--- src/rtl/vga_pkg.sv ---
// vga_pkg: default 640x480@60 timing, RGB24 type and clog2 helper shared by the VGA engine
package vga_pkg;

    localparam int H_ACTIVE_DEF = 640;
    localparam int H_FP_DEF     = 16;
    localparam int H_SYNC_DEF   = 96;
    localparam int H_BP_DEF     = 48;
    localparam int V_ACTIVE_DEF = 480;
    localparam int V_FP_DEF     = 10;
    localparam int V_SYNC_DEF   = 2;
    localparam int V_BP_DEF     = 33;
    localparam int CLK_DIV_DEF  = 2;

    typedef logic [23:0] rgb_t;

    // Smallest w with 2**w >= v; returns at least 1 so ports never collapse to zero width.
    function automatic int clog2(input int v);
        int r;
        r = 1;
        for (int i = 1; i < 31; i++)
            if ((1 << i) < v) r = i + 1;
        return r;
    endfunction

endpackage

--- src/rtl/vga_timing_core.sv ---
// vga_timing_core: pixel-enable divider, scan counters and raw active/sync decode
//   sys_clk, rst_n, enable : clock, asynchronous active-low reset, run enable
//   pix_en, frame_start    : one-cycle strobe per pixel, and the strobe at (0,0)
//   hcount, vcount         : current scan coordinate
//   active, hs, vs         : raw decode of the current coordinate, sync active-high
//   vga_clk_d              : level the registered panel clock takes on the next edge
module vga_timing_core
    import vga_pkg::*;
#(
    parameter int H_ACTIVE = H_ACTIVE_DEF,
    parameter int H_FP     = H_FP_DEF,
    parameter int H_SYNC   = H_SYNC_DEF,
    parameter int H_BP     = H_BP_DEF,
    parameter int V_ACTIVE = V_ACTIVE_DEF,
    parameter int V_FP     = V_FP_DEF,
    parameter int V_SYNC   = V_SYNC_DEF,
    parameter int V_BP     = V_BP_DEF,
    parameter int CLK_DIV  = CLK_DIV_DEF,
    localparam int H_TOTAL = H_ACTIVE + H_FP + H_SYNC + H_BP,
    localparam int V_TOTAL = V_ACTIVE + V_FP + V_SYNC + V_BP,
    localparam int HW      = clog2(H_TOTAL),
    localparam int VW      = clog2(V_TOTAL),
    localparam int DW      = clog2(CLK_DIV)
) (
    input  logic          sys_clk,
    input  logic          rst_n,
    input  logic          enable,
    output logic          pix_en,
    output logic          frame_start,
    output logic [HW-1:0] hcount,
    output logic [VW-1:0] vcount,
    output logic          active,
    output logic          hs,
    output logic          vs,
    output logic          vga_clk_d
);

    logic [DW-1:0] div;
    logic [DW-1:0] div_n;
    logic          h_last;
    logic          v_last;

    assign pix_en      = enable && div == DW'(CLK_DIV - 1);
    assign div_n       = (!enable || pix_en) ? '0 : div + 1'b1;
    // Registering the next-cycle level puts the panel clock's rising edge mid-way through the held pixel.
    assign vga_clk_d   = div_n >= DW'(CLK_DIV / 2);
    assign h_last      = hcount == HW'(H_TOTAL - 1);
    assign v_last      = vcount == VW'(V_TOTAL - 1);
    assign frame_start = pix_en && hcount == '0 && vcount == '0;
    assign active      = hcount < HW'(H_ACTIVE) && vcount < VW'(V_ACTIVE);
    assign hs          = hcount >= HW'(H_ACTIVE + H_FP) && hcount < HW'(H_ACTIVE + H_FP + H_SYNC);
    assign vs          = vcount >= VW'(V_ACTIVE + V_FP) && vcount < VW'(V_ACTIVE + V_FP + V_SYNC);

    always_ff @(posedge sys_clk or negedge rst_n) begin
        if (!rst_n) begin
            div    <= '0;
            hcount <= '0;
            vcount <= '0;
        end else begin
            div <= div_n;
            if (!enable) begin
                hcount <= '0;
                vcount <= '0;
            end else if (pix_en) begin
                hcount <= h_last ? '0 : hcount + 1'b1;
                if (h_last)
                    vcount <= v_last ? '0 : vcount + 1'b1;
            end
        end
    end

endmodule

--- src/rtl/vga_compositor.sv ---
// vga_compositor: programmable VGA timing with layered priority compositing onto registered panel outputs
//   sys_clk, rst_n, enable          : clock, asynchronous active-low reset, run enable
//   bg_rgb                          : background colour {R,G,B}
//   layer_rgb, layer_opaque         : per-layer colour (layer i at [24i+23:24i]) and coverage
//   pix_en, hcount, vcount          : pixel strobe and scan coordinate for the layer generators
//   frame_start                     : pix_en-qualified strobe at (0,0)
//   VGA_HS/VS/BLANK_N/CLK/SYNC_N    : registered panel timing
//   VGA_R/G/B                       : registered panel colour
module vga_compositor
    import vga_pkg::*;
#(
    parameter int H_ACTIVE   = H_ACTIVE_DEF,
    parameter int H_FP       = H_FP_DEF,
    parameter int H_SYNC     = H_SYNC_DEF,
    parameter int H_BP       = H_BP_DEF,
    parameter int V_ACTIVE   = V_ACTIVE_DEF,
    parameter int V_FP       = V_FP_DEF,
    parameter int V_SYNC     = V_SYNC_DEF,
    parameter int V_BP       = V_BP_DEF,
    parameter bit HS_POL     = 1'b0,
    parameter bit VS_POL     = 1'b0,
    parameter int CLK_DIV    = CLK_DIV_DEF,
    parameter int NUM_LAYERS = 3,
    parameter int LAYER_LAT  = 2,
    localparam int HW        = clog2(H_ACTIVE + H_FP + H_SYNC + H_BP),
    localparam int VW        = clog2(V_ACTIVE + V_FP + V_SYNC + V_BP)
) (
    input  logic                     sys_clk,
    input  logic                     rst_n,
    input  logic                     enable,
    input  rgb_t                     bg_rgb,
    input  logic [24*NUM_LAYERS-1:0] layer_rgb,
    input  logic [NUM_LAYERS-1:0]    layer_opaque,
    output logic                     pix_en,
    output logic [HW-1:0]            hcount,
    output logic [VW-1:0]            vcount,
    output logic                     frame_start,
    output logic                     VGA_HS,
    output logic                     VGA_VS,
    output logic                     VGA_BLANK_N,
    output logic                     VGA_CLK,
    output logic                     VGA_SYNC_N,
    output logic [7:0]               VGA_R,
    output logic [7:0]               VGA_G,
    output logic [7:0]               VGA_B
);

    logic [2:0] raw;
    logic [2:0] dly;
    logic       active;
    logic       hs;
    logic       vs;
    logic       vga_clk_d;
    rgb_t       pick;
    rgb_t       rgb_q;

    vga_timing_core #(
        .H_ACTIVE (H_ACTIVE),
        .H_FP     (H_FP),
        .H_SYNC   (H_SYNC),
        .H_BP     (H_BP),
        .V_ACTIVE (V_ACTIVE),
        .V_FP     (V_FP),
        .V_SYNC   (V_SYNC),
        .V_BP     (V_BP),
        .CLK_DIV  (CLK_DIV)
    ) u_core (
        .sys_clk     (sys_clk),
        .rst_n       (rst_n),
        .enable      (enable),
        .pix_en      (pix_en),
        .frame_start (frame_start),
        .hcount      (hcount),
        .vcount      (vcount),
        .active      (active),
        .hs          (hs),
        .vs          (vs),
        .vga_clk_d   (vga_clk_d)
    );

    assign raw = {active, hs, vs};

    // Timing signals wait LAYER_LAT pixels so they meet the layer data of the same coordinate.
    // Not cleared at line/frame wrap, so sync and blank stay continuous across boundaries.
    generate
        if (LAYER_LAT == 0) begin : g_nodly
            assign dly = raw;
        end else begin : g_dly
            logic [2:0] sr [LAYER_LAT];
            always_ff @(posedge sys_clk or negedge rst_n) begin
                if (!rst_n) begin
                    for (int i = 0; i < LAYER_LAT; i++) sr[i] <= '0;
                end else if (!enable) begin
                    for (int i = 0; i < LAYER_LAT; i++) sr[i] <= '0;
                end else if (pix_en) begin
                    sr[0] <= raw;
                    for (int i = 1; i < LAYER_LAT; i++) sr[i] <= sr[i-1];
                end
            end
            assign dly = sr[LAYER_LAT-1];
        end
    endgenerate

    // Later layers overwrite earlier ones, so the highest-index opaque layer wins.
    always_comb begin
        pick = bg_rgb;
        for (int i = 0; i < NUM_LAYERS; i++)
            if (layer_opaque[i]) pick = layer_rgb[24*i +: 24];
    end

    always_ff @(posedge sys_clk or negedge rst_n) begin
        if (!rst_n) begin
            rgb_q       <= '0;
            VGA_BLANK_N <= 1'b0;
            VGA_HS      <= ~HS_POL;
            VGA_VS      <= ~VS_POL;
            VGA_CLK     <= 1'b0;
        end else begin
            VGA_CLK <= vga_clk_d;
            if (!enable) begin
                rgb_q       <= '0;
                VGA_BLANK_N <= 1'b0;
                VGA_HS      <= ~HS_POL;
                VGA_VS      <= ~VS_POL;
            end else if (pix_en) begin
                rgb_q       <= dly[2] ? pick : '0;
                VGA_BLANK_N <= dly[2];
                VGA_HS      <= dly[1] ^ ~HS_POL;
                VGA_VS      <= dly[0] ^ ~VS_POL;
            end
        end
    end

    assign VGA_SYNC_N = 1'b0;
    assign {VGA_R, VGA_G, VGA_B} = rgb_q;

endmodule
--- config.mk ---
export PLATFORM = ihp-sg13g2
export DESIGN_NAME = vga_compositor
export DESIGN_NICKNAME = d
export VERILOG_FILES = /design/src/rtl/vga_pkg.sv /design/src/rtl/vga_timing_core.sv /design/src/rtl/vga_compositor.sv
export SDC_FILE = /design/constraint.sdc
export NUM_CORES = 1
export LEC_CHECK = 0
export ABC_AREA = 1
export BUFFER_PORTS_ARGS = -buffer_cell sg13g2_buf_2
export CAP_MARGIN = 20
export CORE_UTILIZATION = 45
export DETAILED_ROUTE_END_ITERATION = 7
export HOLD_SLACK_MARGIN = 0.12
export PLACE_DENSITY = 0.78
export REMOVE_ABC_BUFFERS = 1
export SLEW_MARGIN = 20
export SYNTH_ARGS = -nofsm -noshare
export SYNTH_HDL_FRONTEND = slang
export SYNTH_SLANG_ARGS = --single-unit
export TNS_END_PERCENT = 5
--- constraint.sdc ---
create_clock -name sys_clk -period 1 [get_ports sys_clk]
set_clock_uncertainty 0.15 [all_clocks]
set_input_delay 0.1 -clock sys_clk [delete_from_list [all_inputs] [get_ports sys_clk]]
set_output_delay 0.1 -clock sys_clk [all_outputs]
set_load 0.01 [all_outputs]
==> results of run 1 <==
layer usage:
metal	GRT usage [%]	up-vias
Metal1	-	2219
Metal5	0.0482	-
Metal2	35.7	2339
Metal3	20.4	497
Metal4	4.13	10
cell usage after synthesis, types with 2 or more instances:
master	count	share of area [%]
sg13g2_inv_4	3	0.55
sg13g2_nor2_1	22	2.7
sg13g2_nand2b_1	5	0.76
sg13g2_and2_1	2	0.30
sg13g2_o21ai_1	84	13
sg13g2_nor2b_1	2	0.30
sg13g2_buf_2	4	0.61
sg13g2_inv_1	54	4.9
sg13g2_xnor2_1	3	0.73
sg13g2_a221oi_1	3	0.73
sg13g2_nor4_1	4	0.73
sg13g2_nand4_1	3	0.55
sg13g2_nand2_1	64	7.8
sg13g2_nand3_1	15	2.3
sg13g2_buf_8	5	2.0
sg13g2_buf_1	15	1.8
sg13g2_nor3_1	10	1.5
sg13g2_nor2_2	5	0.91
sg13g2_dfrbpq_1	54	44
sg13g2_a21oi_1	39	5.9
sg13g2_a21o_1	23	4.9
sg13g2_nand2_2	5	0.91
worst register-to-register path: cells and delay by family (launching register included):
kind,cells,stage delay (ns)
buf+inv,2,0.13
simple gates,9,0.61
flops,1,0.19
state kept, by name (all words and copies together) (netlist names):
name / cells
g_dly.sr: 3
rgb_q: 24
u_core.vcount: 10
VGA_CLK: 1
u_core.hcount: 10
VGA_VS: 1
dly: 3
VGA_HS: 1
VGA_BLANK_N: 1
kinds of logic (layout without fill, tap and decap cells):
group                     Yosys count  after routing
DFF                                54             54
buffers and inverters              83            457
AOI/OAI and AO/OA                 149            149
other                               1              1
and+or+nand+nor                   140            140
xor gates and xnor gates            3              3
worst paths after layout:
check	slack [ns]	depth (start not counted)	end	from
min in group asynchronous	0.40	3	rgb_q[17]	rst_n
worst min register to register	0.15	2	dly[0]	dly[0]
worst max-delay path	-0.24	5	frame_start	u_core.hcount[0]
worst min-delay path	0.05	5	VGA_HS	enable
max in group asynchronous	0.03	4	u_core.hcount[6]	rst_n
worst max register to register	-0.18	11	u_core.vcount[7]	u_core.vcount[3]
area by class of cell:
type                       count  area share [%]
sequential                    54            25.8
timing repair buffer         388            42.3
tie                            1          0.0703
multi-input combinational    292            27.0
inverter                      58            3.48
clock buffer                   9            1.27
clock inverter                 2           0.106
where the power goes:
group	internal, µW	total (µW)	switching, µW
Combinational	523	959	436
Clock	339	831	492
Sequential	2960	2970	18.0
Total	3820	4760	946
metrics by stage:
stage	cells	setup slack [ns]	power (µW)	utilization (%)	cell area (µm²)
after floorplan	405	-0.261	3210	-	5650
after global placement	670	-0.0570	3570	61.7	8030
after detailed placement	670	-0.125	3590	61.7	8030
after CTS	800	-0.218	4630	77.7	10100
after global routing	804	-0.318	4900	79.3	10300
final	804	-0.236	4760	79.3	10300
repair_timing:
action / 4_1_cts / 5_1_grt
pin swaps: 11 / 22
setup endpoints to repair: 45 / 57
setup buffers: 14 / 7
gates resized for setup: 31 / 42
endpoints found under the hold margin: 54 / 4
gates cloned: 0 / 0
==> results_dict.tcl, run 1 <==
set metrics [dict create \
    run_status "complete, but fails checks" \
    violations "setup timing" \
    hpwl_um 13700 \
    port_buffers 151 \
    grt_overflow 0 \
    cpPeakStageDelay_ns 0.19 \
    synth_compound_area_share_pct 24.4 \
    synth_seq_area_share_pct 44.4 \
    detail_route.vias_per_cell 6.30 \
    drt_iter0_markers 593 \
    final_nets 906 \
    finalSetupViolCount 44 \
    relative_slew_margins_pct 87.7 \
    timing.critical_path.from_type "register" \
    ios 153 \
    avgSynthCellArea_um2 13.9 \
    cts.reportedPaths.clkPinSlew_ns 0.05 \
    combinational_family_with_the_most_area_after_synthesis "compound AO/OA/AOI/OAI gates" \
    power.density_cell_area_nw_per_um2 462 \
    ctsLongestPathBuffers 2 \
    die_area_um2 22500 \
    dr_wl_metal4_um 3790 \
    grt_pass1_vias 4908 \
    critical_path.cell_chain "buf_1, nor2_1, nand2_1, nor3_2, buf_2" \
    yosys-mux-area-fraction_pct 0 \
    critical-path-top-delay-family "simple AND/OR/NAND/NOR gates" \
    achievable-frequency_mhz 809 \
    cts_hold_repair.buffers 105 \
    irDropWorstVdd_uv 11200 \
    multi_input_comb_area_um2 2780 \
    die_w_um 150 \
    timing.final.hold_violations 0 \
    regArea_um2 2670 \
    worst_path_max_delay_cell "sg13g2_dfrbpq_1" \
    layout_worst_path_cycle_share_pct 124 \
    final_common_cell "sg13g2_buf_2" \
    drc 0 \
    routabilityCongestion 0.618 \
    path_class "register to output pin" \
    syn_inst 430 \
    end_kind "output pin" \
    hold_ws_ns 0.0500 \
    fin_setup_tns_ns -4.13 \
    area_growth_syn_to_layout_pct 73.1 \
    cts_inserted_buffers 9 \
    grt_pass1_wl_um 35700 \
    cts_tree "built" \
    final.min_clock_period_ns 1.24 \
    dominantRegCellSynth "sg13g2_dfrbpq_1" \
    wirelength_routed_um 25700 \
    dr_total_vias 5065 \
    worst_slack_ns -0.236 \
    drv_fanout 0 \
    wl_metal2_um 11400 \
    grt_setup_unrepaired "true" \
    hp-class "input port to register" \
    antenna_left 0 \
    grt_max_degree 9 \
    worstPathBufferInverterCount 2 \
    route.top_layer_used "Metal5" \
    yosysUniqueCellTypes 28 \
    ys_seq_elements 54 \
    grt_util_all_layers_pct 14.5 \
    metal3WireLength_um 10400 \
    placeableCoreArea_um2 13000 \
    netlist_area_pre_place_um2 5960 \
    wl_per_cell_um 32.0 \
    maxSlewViolCount 0 \
    layout_common_cells "175 x sg13g2_buf_2, 104 x sg13g2_dlygate4sd3_1, 88 x sg13g2_buf_1" \
    num-fill-cells 446 \
    area_share_of_and_or_nand_nor_cells_after_synthesis_pct 19.5 \
    tap_cells 0 \
    number_of_antenna_violations_at_the_first_check_in_global_routing 0 \
    n_antenna_cell 0 \
    initial_core_util_pct 45.8 \
    largest_fanout_on_the_critical_path 5 \
    worstSkewPairLatency_ns 0.23 \
    worst_margin_pin_slew_ns 0.309 \
    drv.max_cap_violation_count 0 \
    cts_max_level 3 \
    placement_rows 30 \
    post_route_cells_drive_above_1_share_pct 32.7 \
    cp.arrival_ns 0.99 \
    p_leak_uw 0.288 \
    cts.root.buffer_cell "sg13g2_buf_4" \
    cp_data_required_time_ns 0.75 \
    drt_pre_antenna_iters 4 \
    die_h_um 150 \
    synthXorXnorAreaFrac_pct 0.731 \
    clock_sink_count 54 \
    ys.warnings.count 1 \
]
(Power assumes the default switching activity.)
==> run 2, diff against run 1 <==
CORE_ASPECT_RATIO = 0.75   (was default)
CTS_BUF_LIST = sg13g2_buf_16   (was default)
SLEW_MARGIN = default   (was 20)
==> results_dict.tcl, run 2 (synthesis gave the netlist of run 1 again) <==
set metrics [dict create \
    dpl.cell_count 668 \
    finalSetupViolCount 43 \
    worst_path_max_delay_cell "sg13g2_dfrbpq_1" \
    dr_wl_metal4_um 5020 \
    wl_metal2_um 12200 \
    drv.max_cap_violation_count 0 \
    area_growth_syn_to_layout_pct 76.7 \
    path_class "register to register" \
    critical_path.cell_chain "nand2_2, nor2_1, nand2_1, nor2_2, nor2b_2, inv_8, buf_16, a21oi_1, nor2_1" \
    grt_setup_unrepaired "true" \
    placeableCoreArea_um2 12500 \
    grt_pass1_wl_um 36000 \
    cts_max_level 3 \
    holdPathStages 2 \
    grt_overflow 0 \
    worst_margin_pin_slew_ns 0.250 \
    regArea_um2 2660 \
    clock_sink_count 54 \
    hp-class "register to register" \
    holdPathEnd "rgb_q[1]" \
    drt_iter0_markers 629 \
    timing.final.hold_violations 0 \
    finish.cell_count_without_fillers 789 \
    relative_slew_margins_pct 90.0 \
    routabilityCongestion 0.545 \
    num-fill-cells 378 \
    grt_pass1_vias 4752 \
    dr_total_vias 5155 \
    drc 0 \
    wl_per_cell_um 32.4 \
    final.min_clock_period_ns 1.29 \
    ios 153 \
    post_route_cells_drive_above_1_share_pct 32.7 \
    run_status "complete, but fails checks" \
    largest_fanout_on_the_critical_path 8 \
    die_w_um 168 \
    grt_max_degree 9 \
    detail_route.vias_per_cell 6.53 \
    power.density_cell_area_nw_per_um2 557 \
    timing.reg2reg.worst_path_depth 9 \
    port_buffers 151 \
    final_nets 891 \
    largest_register_ff_count 24 \
    irDropWorstVdd_uv 16000 \
    critical-path-top-cell-by-count "sg13g2_nor2_1" \
    metal3WireLength_um 8200 \
    hpwl_um 13800 \
    crit_path_start "u_core.hcount[9]" \
    layout_common_cells "173 x sg13g2_buf_2, 100 x sg13g2_dlygate4sd3_1, 84 x sg13g2_o21ai_1" \
    tap_cells 0 \
    achievable-frequency_mhz 777 \
    layout_worst_path_cycle_share_pct 129 \
    cp.arrival_ns 1.16 \
    die_h_um 135 \
    grt_util_all_layers_pct 14.7 \
    antenna_left 0 \
    worstSkewPairLatency_ns 0.16 \
    regToRegStartpoint "u_core.hcount[9]" \
    top_reg_by_flops "rgb_q" \
    reg2reg_setup_slack_ns -0.29 \
    n_antenna_cell 0 \
    multi_input_comb_area_um2 2780 \
    number_of_antenna_violations_at_the_first_check_in_global_routing 0 \
    worst_slack_ns -0.287 \
    final_common_cell "sg13g2_buf_2" \
    die_area_um2 22600 \
    cp_data_required_time_ns 0.88 \
    end_kind "register" \
    maxSlewViolCount 0 \
    cts.reportedPaths.clkPinSlew_ns 0.03 \
    p_leak_uw 0.255 \
    drt_pre_antenna_iters 5 \
    hold_start "rgb_q[1]" \
    dpl_worst_slack_ns -0.134 \
    initial_core_util_pct 47.6 \
    violations "setup timing" \
    timing.critical_path.from_type "register" \
    cpPeakStageDelay_ns 0.22 \
    fin_total_pwr_uw 5870 \
    drv_fanout 0 \
    placement_rows 25 \
    cts.root.buffer_cell "sg13g2_buf_16" \
    cts_inserted_buffers 9 \
    wirelength_routed_um 25600 \
    registers_with_the_most_flip_flops "rgb_q (24), u_core.hcount (10), u_core.vcount (10)" \
    cts_tree "built" \
    reg2reg_to "u_core.vcount[4]" \
    ctsLongestPathBuffers 2 \
]
-- run 2: cell count changes in the layout (fill, tap and decap cells not counted), moves of 2 or more --
cell / before / now
sg13g2_buf_2: 175 / 173
sg13g2_buf_16: 1 / 12
sg13g2_buf_8: 11 / 13
sg13g2_inv_2: 8 / 4
sg13g2_buf_1: 88 / 77
sg13g2_buf_4: 17 / 7
sg13g2_inv_1: 48 / 51
sg13g2_dlygate4sd3_1: 104 / 100
-- run 2: stage by stage --
stage          util, %  hold WS (ns)  cell area, µm²  TNS, ns
2_1_floorplan        -        0.0371            5650    -5.40
3_3_place_gp      65.0         0.129            8140   -0.656
3_5_place_dp      65.0         0.130            8140    -1.67
4_1_cts           82.7      -0.00216           10400    -1.55
5_1_grt           84.1         0.144           10500    -6.40
6_report          84.1         0.140           10500    -4.70
-- run 2: layout make-up --
type                       count  area share, %
clock buffer                   9           3.88
clock inverter                 2          0.103
inverter                      58           3.39
multi-input combinational    292           26.4
sequential                    54           25.3
tie                            1         0.0689
timing repair buffer         373           40.9
-- run 2: report_power, final --
part	internal, µW	switching [µW]	total, µW
sequential	2980	17.4	3000
clock	1310	638	1950
combinational	512	405	917
-- run 2: critical path, delay by kind of cell, from the launching register on --
family / cells / cell delay (ns)
AOI/OAI and AO/OA: 1 / 0.08
buffers and inverters: 2 / 0.12
DFF: 1 / 0.22
and+or+nand+nor: 6 / 0.58
-- run 2: worst max path at each step --
stage                       end  cells after the start
5_1_grt             frame_start                      5
6_report       u_core.vcount[4]                      9
4_1_cts             frame_start                      6
2_1_floorplan  u_core.hcount[5]                      4
3_3_place_gp   u_core.vcount[8]                      8
3_5_place_dp   u_core.vcount[8]                      8
-- run 2: metal layers --
| metal | vias up | share of wire [%] | track usage [%] |
|---|---|---|---|
| Metal5 | - | 0.66 | 0.0936 |
| Metal4 | 29 | 20 | 5.07 |
| Metal1 | 2194 | - | - |
| Metal3 | 575 | 32 | 16.2 |
| Metal2 | 2357 | 48 | 41.6 |
-- run 2: what timing repair did --
item | in CTS | in global routing
cloned | 0 | 0
setup buffers | 6 | 4
gates resized for setup | 25 | 30
hold endpoints to repair | 34 | 1
endpoints found under the setup margin | 34 | 46
hold buffers | 99 | 1
pin swaps | 9 | 25
==> run 3, diff against run 2 <==
ABC_AREA = default   (was 1)
==> results_dict.tcl, run 3 <==
set metrics [dict create \
    clock_sink_count 54 \
    layout_worst_path_cycle_share_pct 127 \
    cp_data_required_time_ns 0.90 \
    reg2reg_setup_slack_ns -0.27 \
    drv.max_cap_violation_count 0 \
    final_nets 787 \
    hpwl_um 12900 \
    achievable-frequency_mhz 788 \
    hp-class "register to register" \
    most_area_consuming_cells_after_synthesis "sg13g2_dfrbpq_1 45%, sg13g2_mux2_1 8.4%, sg13g2_a21oi_1 6.1%" \
    path_class "register to register" \
    placed_area_um2 8020 \
    synth_top_area_cell "sg13g2_dfrbpq_1" \
    drv_fanout 0 \
    placement_rows 25 \
    critical-path-top-delay-family "simple AND/OR/NAND/NOR gates" \
    timing.reg2reg.worst_path_depth 6 \
    tap_cells 0 \
    timing.critical_path.from_type "register" \
    wirelength_routed_um 18900 \
    timing.final.hold_violations 0 \
    initial_core_util_pct 47.0 \
    syn_inst 387 \
    grt_setup_unrepaired "true" \
    cts_tree "built" \
    yosysUniqueCellTypes 28 \
    critical_path.cell_chain "nand3_1, buf_2, nor4_2, buf_8, nand3_1, mux2_1" \
    finalSetupViolCount 44 \
    dominantRegCellSynth "sg13g2_dfrbpq_1" \
    netlist.area_leader.share_pct 45.5 \
    dr_total_vias 4090 \
    antenna_left 0 \
    ios 153 \
    cpPeakStageDelay_ns 0.20 \
    cts.root.buffer_cell "sg13g2_buf_16" \
    holdPathEnd "rgb_q[2]" \
    post-route-cell-area_um2 9580 \
    routabilityCongestion 0.547 \
    port_buffers 151 \
    ctsLongestPathBuffers 2 \
    cts.reportedPaths.clkPinSlew_ns 0.02 \
    post_synth_most_frequent_cells "54 x sg13g2_dfrbpq_1, 46 x sg13g2_nand2_1, 39 x sg13g2_a21oi_1" \
    placeableCoreArea_um2 12400 \
    detail_route.vias_per_cell 5.97 \
    maxSlewViolCount 0 \
    worstPathBufferInverterCount 2 \
    cts_max_level 3 \
    worst_slack_ns -0.270 \
    grt_max_degree 9 \
    grt_pass1_wl_um 27800 \
    reg2reg_to "u_core.vcount[6]" \
    die_h_um 133 \
    violations "setup timing" \
    registers_with_the_most_flip_flops "rgb_q (24), u_core.hcount (10), u_core.vcount (10)" \
    p_leak_uw 0.275 \
    critical-path-top-cell-by-count "sg13g2_nand3_1" \
    top_reg_by_flops "rgb_q" \
    holdPathStages 2 \
    post_route_cells_drive_above_1_share_pct 34.3 \
    hold_start "rgb_q[2]" \
    drt_pre_antenna_iters 5 \
    die_area_um2 22200 \
    drt_iter0_markers 429 \
    largest_fanout_on_the_critical_path 7 \
    avgSynthCellArea_um2 15.0 \
    grt_overflow 0 \
    irDropWorstVdd_uv 7460 \
    cts_inserted_buffers 9 \
    relative_slew_margins_pct 90.8 \
    grt_pass1_vias 3964 \
    synth_seq_area_share_pct 45.5 \
    number_of_antenna_violations_at_the_first_check_in_global_routing 0 \
    cp.arrival_ns 1.17 \
    ys_seq_elements 54 \
    ys.warnings.count 1 \
    drc 0 \
    netlist_area_pre_place_um2 5820 \
    synthMostInstantiatedCell "sg13g2_dfrbpq_1" \
    wl_per_cell_um 27.7 \
    worst_path_max_delay_cell "sg13g2_dfrbpq_2" \
    worst_margin_pin_slew_ns 0.232 \
    grt_util_all_layers_pct 11.0 \
    final_common_cell "sg13g2_buf_2" \
    fin_total_pwr_uw 5650 \
    power.density_cell_area_nw_per_um2 589 \
    regToRegStartpoint "VGA_CLK" \
    area_growth_syn_to_layout_pct 64.7 \
    run_status "complete, but fails checks" \
    largest_register_ff_count 24 \
    worstSkewPairLatency_ns 0.16 \
    n_antenna_cell 0 \
    end_kind "register" \
    layout_common_cells "174 x sg13g2_buf_2, 57 x sg13g2_buf_1, 53 x sg13g2_dlygate4sd3_1" \
    die_w_um 166 \
    final.min_clock_period_ns 1.27 \
]
-- run 3: worst reg2reg max path, delay by kind of cell, from the launching register on --
kind | cells | stage delay, ns
DFF | 1 | 0.20
buffers and inverters | 2 | 0.25
muxes | 1 | 0.15
and+or+nand+nor | 3 | 0.41
-- run 3: cell type report --
class / instances / area, µm²
Clock buffer: 9 / 408
Clock inverter: 2 / 10.9
Fill cell: 471 / 2800
Inverter: 36 / 205
Multi-Input combinational cell: 273 / 2890
Sequential cell: 54 / 2650
Tie cell: 1 / 7.26
Timing Repair Buffer: 310 / 3410
-- run 3: how the worst max path moves through the flow --
stage | end | from | cells after the start
after floorplan | rgb_q[0] | VGA_CLK | 4
after global placement | u_core.vcount[6] | u_core.hcount[2] | 6
after CTS | frame_start | u_core.hcount[6] | 6
after detailed placement | u_core.vcount[6] | u_core.hcount[1] | 6
after global routing | u_core.vcount[6] | u_core.hcount[2] | 6
final | u_core.vcount[6] | VGA_CLK | 6
-- run 3: cells by family (layout without fill, tap and decap cells) --
kind of cell,Yosys count,count (layout),synth area share (%)
AND/OR/NAND/NOR,136,136,20.9
AO/OA/AOI/OAI,103,103,16.9
buffers and inverters,59,357,6.39
flip-flops,54,54,45.5
multiplexers,27,27,8.42
XOR/XNOR,7,7,1.75
other,1,1,0.125
-- run 3: through the flow --
stage	setup TNS [ns]	util, %	cells	hold WS [ns]	worst slack, ns
2_1_floorplan	-13.46	-	364	0.0470	-0.365
3_3_place_gp	-6.01	64.7	615	0.120	-0.195
3_5_place_dp	-6.96	64.7	615	0.125	-0.199
4_1_cts	-4.29	76.1	682	0.121	-0.242
5_1_grt	-6.96	77.4	685	0.137	-0.348
6_report	-4.36	77.4	685	0.132	-0.270
-- run 3: what timing repair did --
action	CTS	global route
pin swaps	8	25
hold buffers	54	0
endpoints found under the setup margin	50	73
setup buffers	2	3
gates resized for setup	20	35
endpoints found under the hold margin	32	0
-- run 3: power by group --
part           internal (µW)  switching (µW)
combinational            433             306
clock                   1310             623
sequential              2960            10.4
-- run 3: layer usage --
metal / wire length (µm) / global-route usage, % / vias to the layer above
Metal1: - / - / 1977
Metal2: 10800 / 32.2 / 1899
Metal3: 6760 / 14.0 / 209
Metal4: 1340 / 0.316 / 5
Metal5: 27 / 0 / -
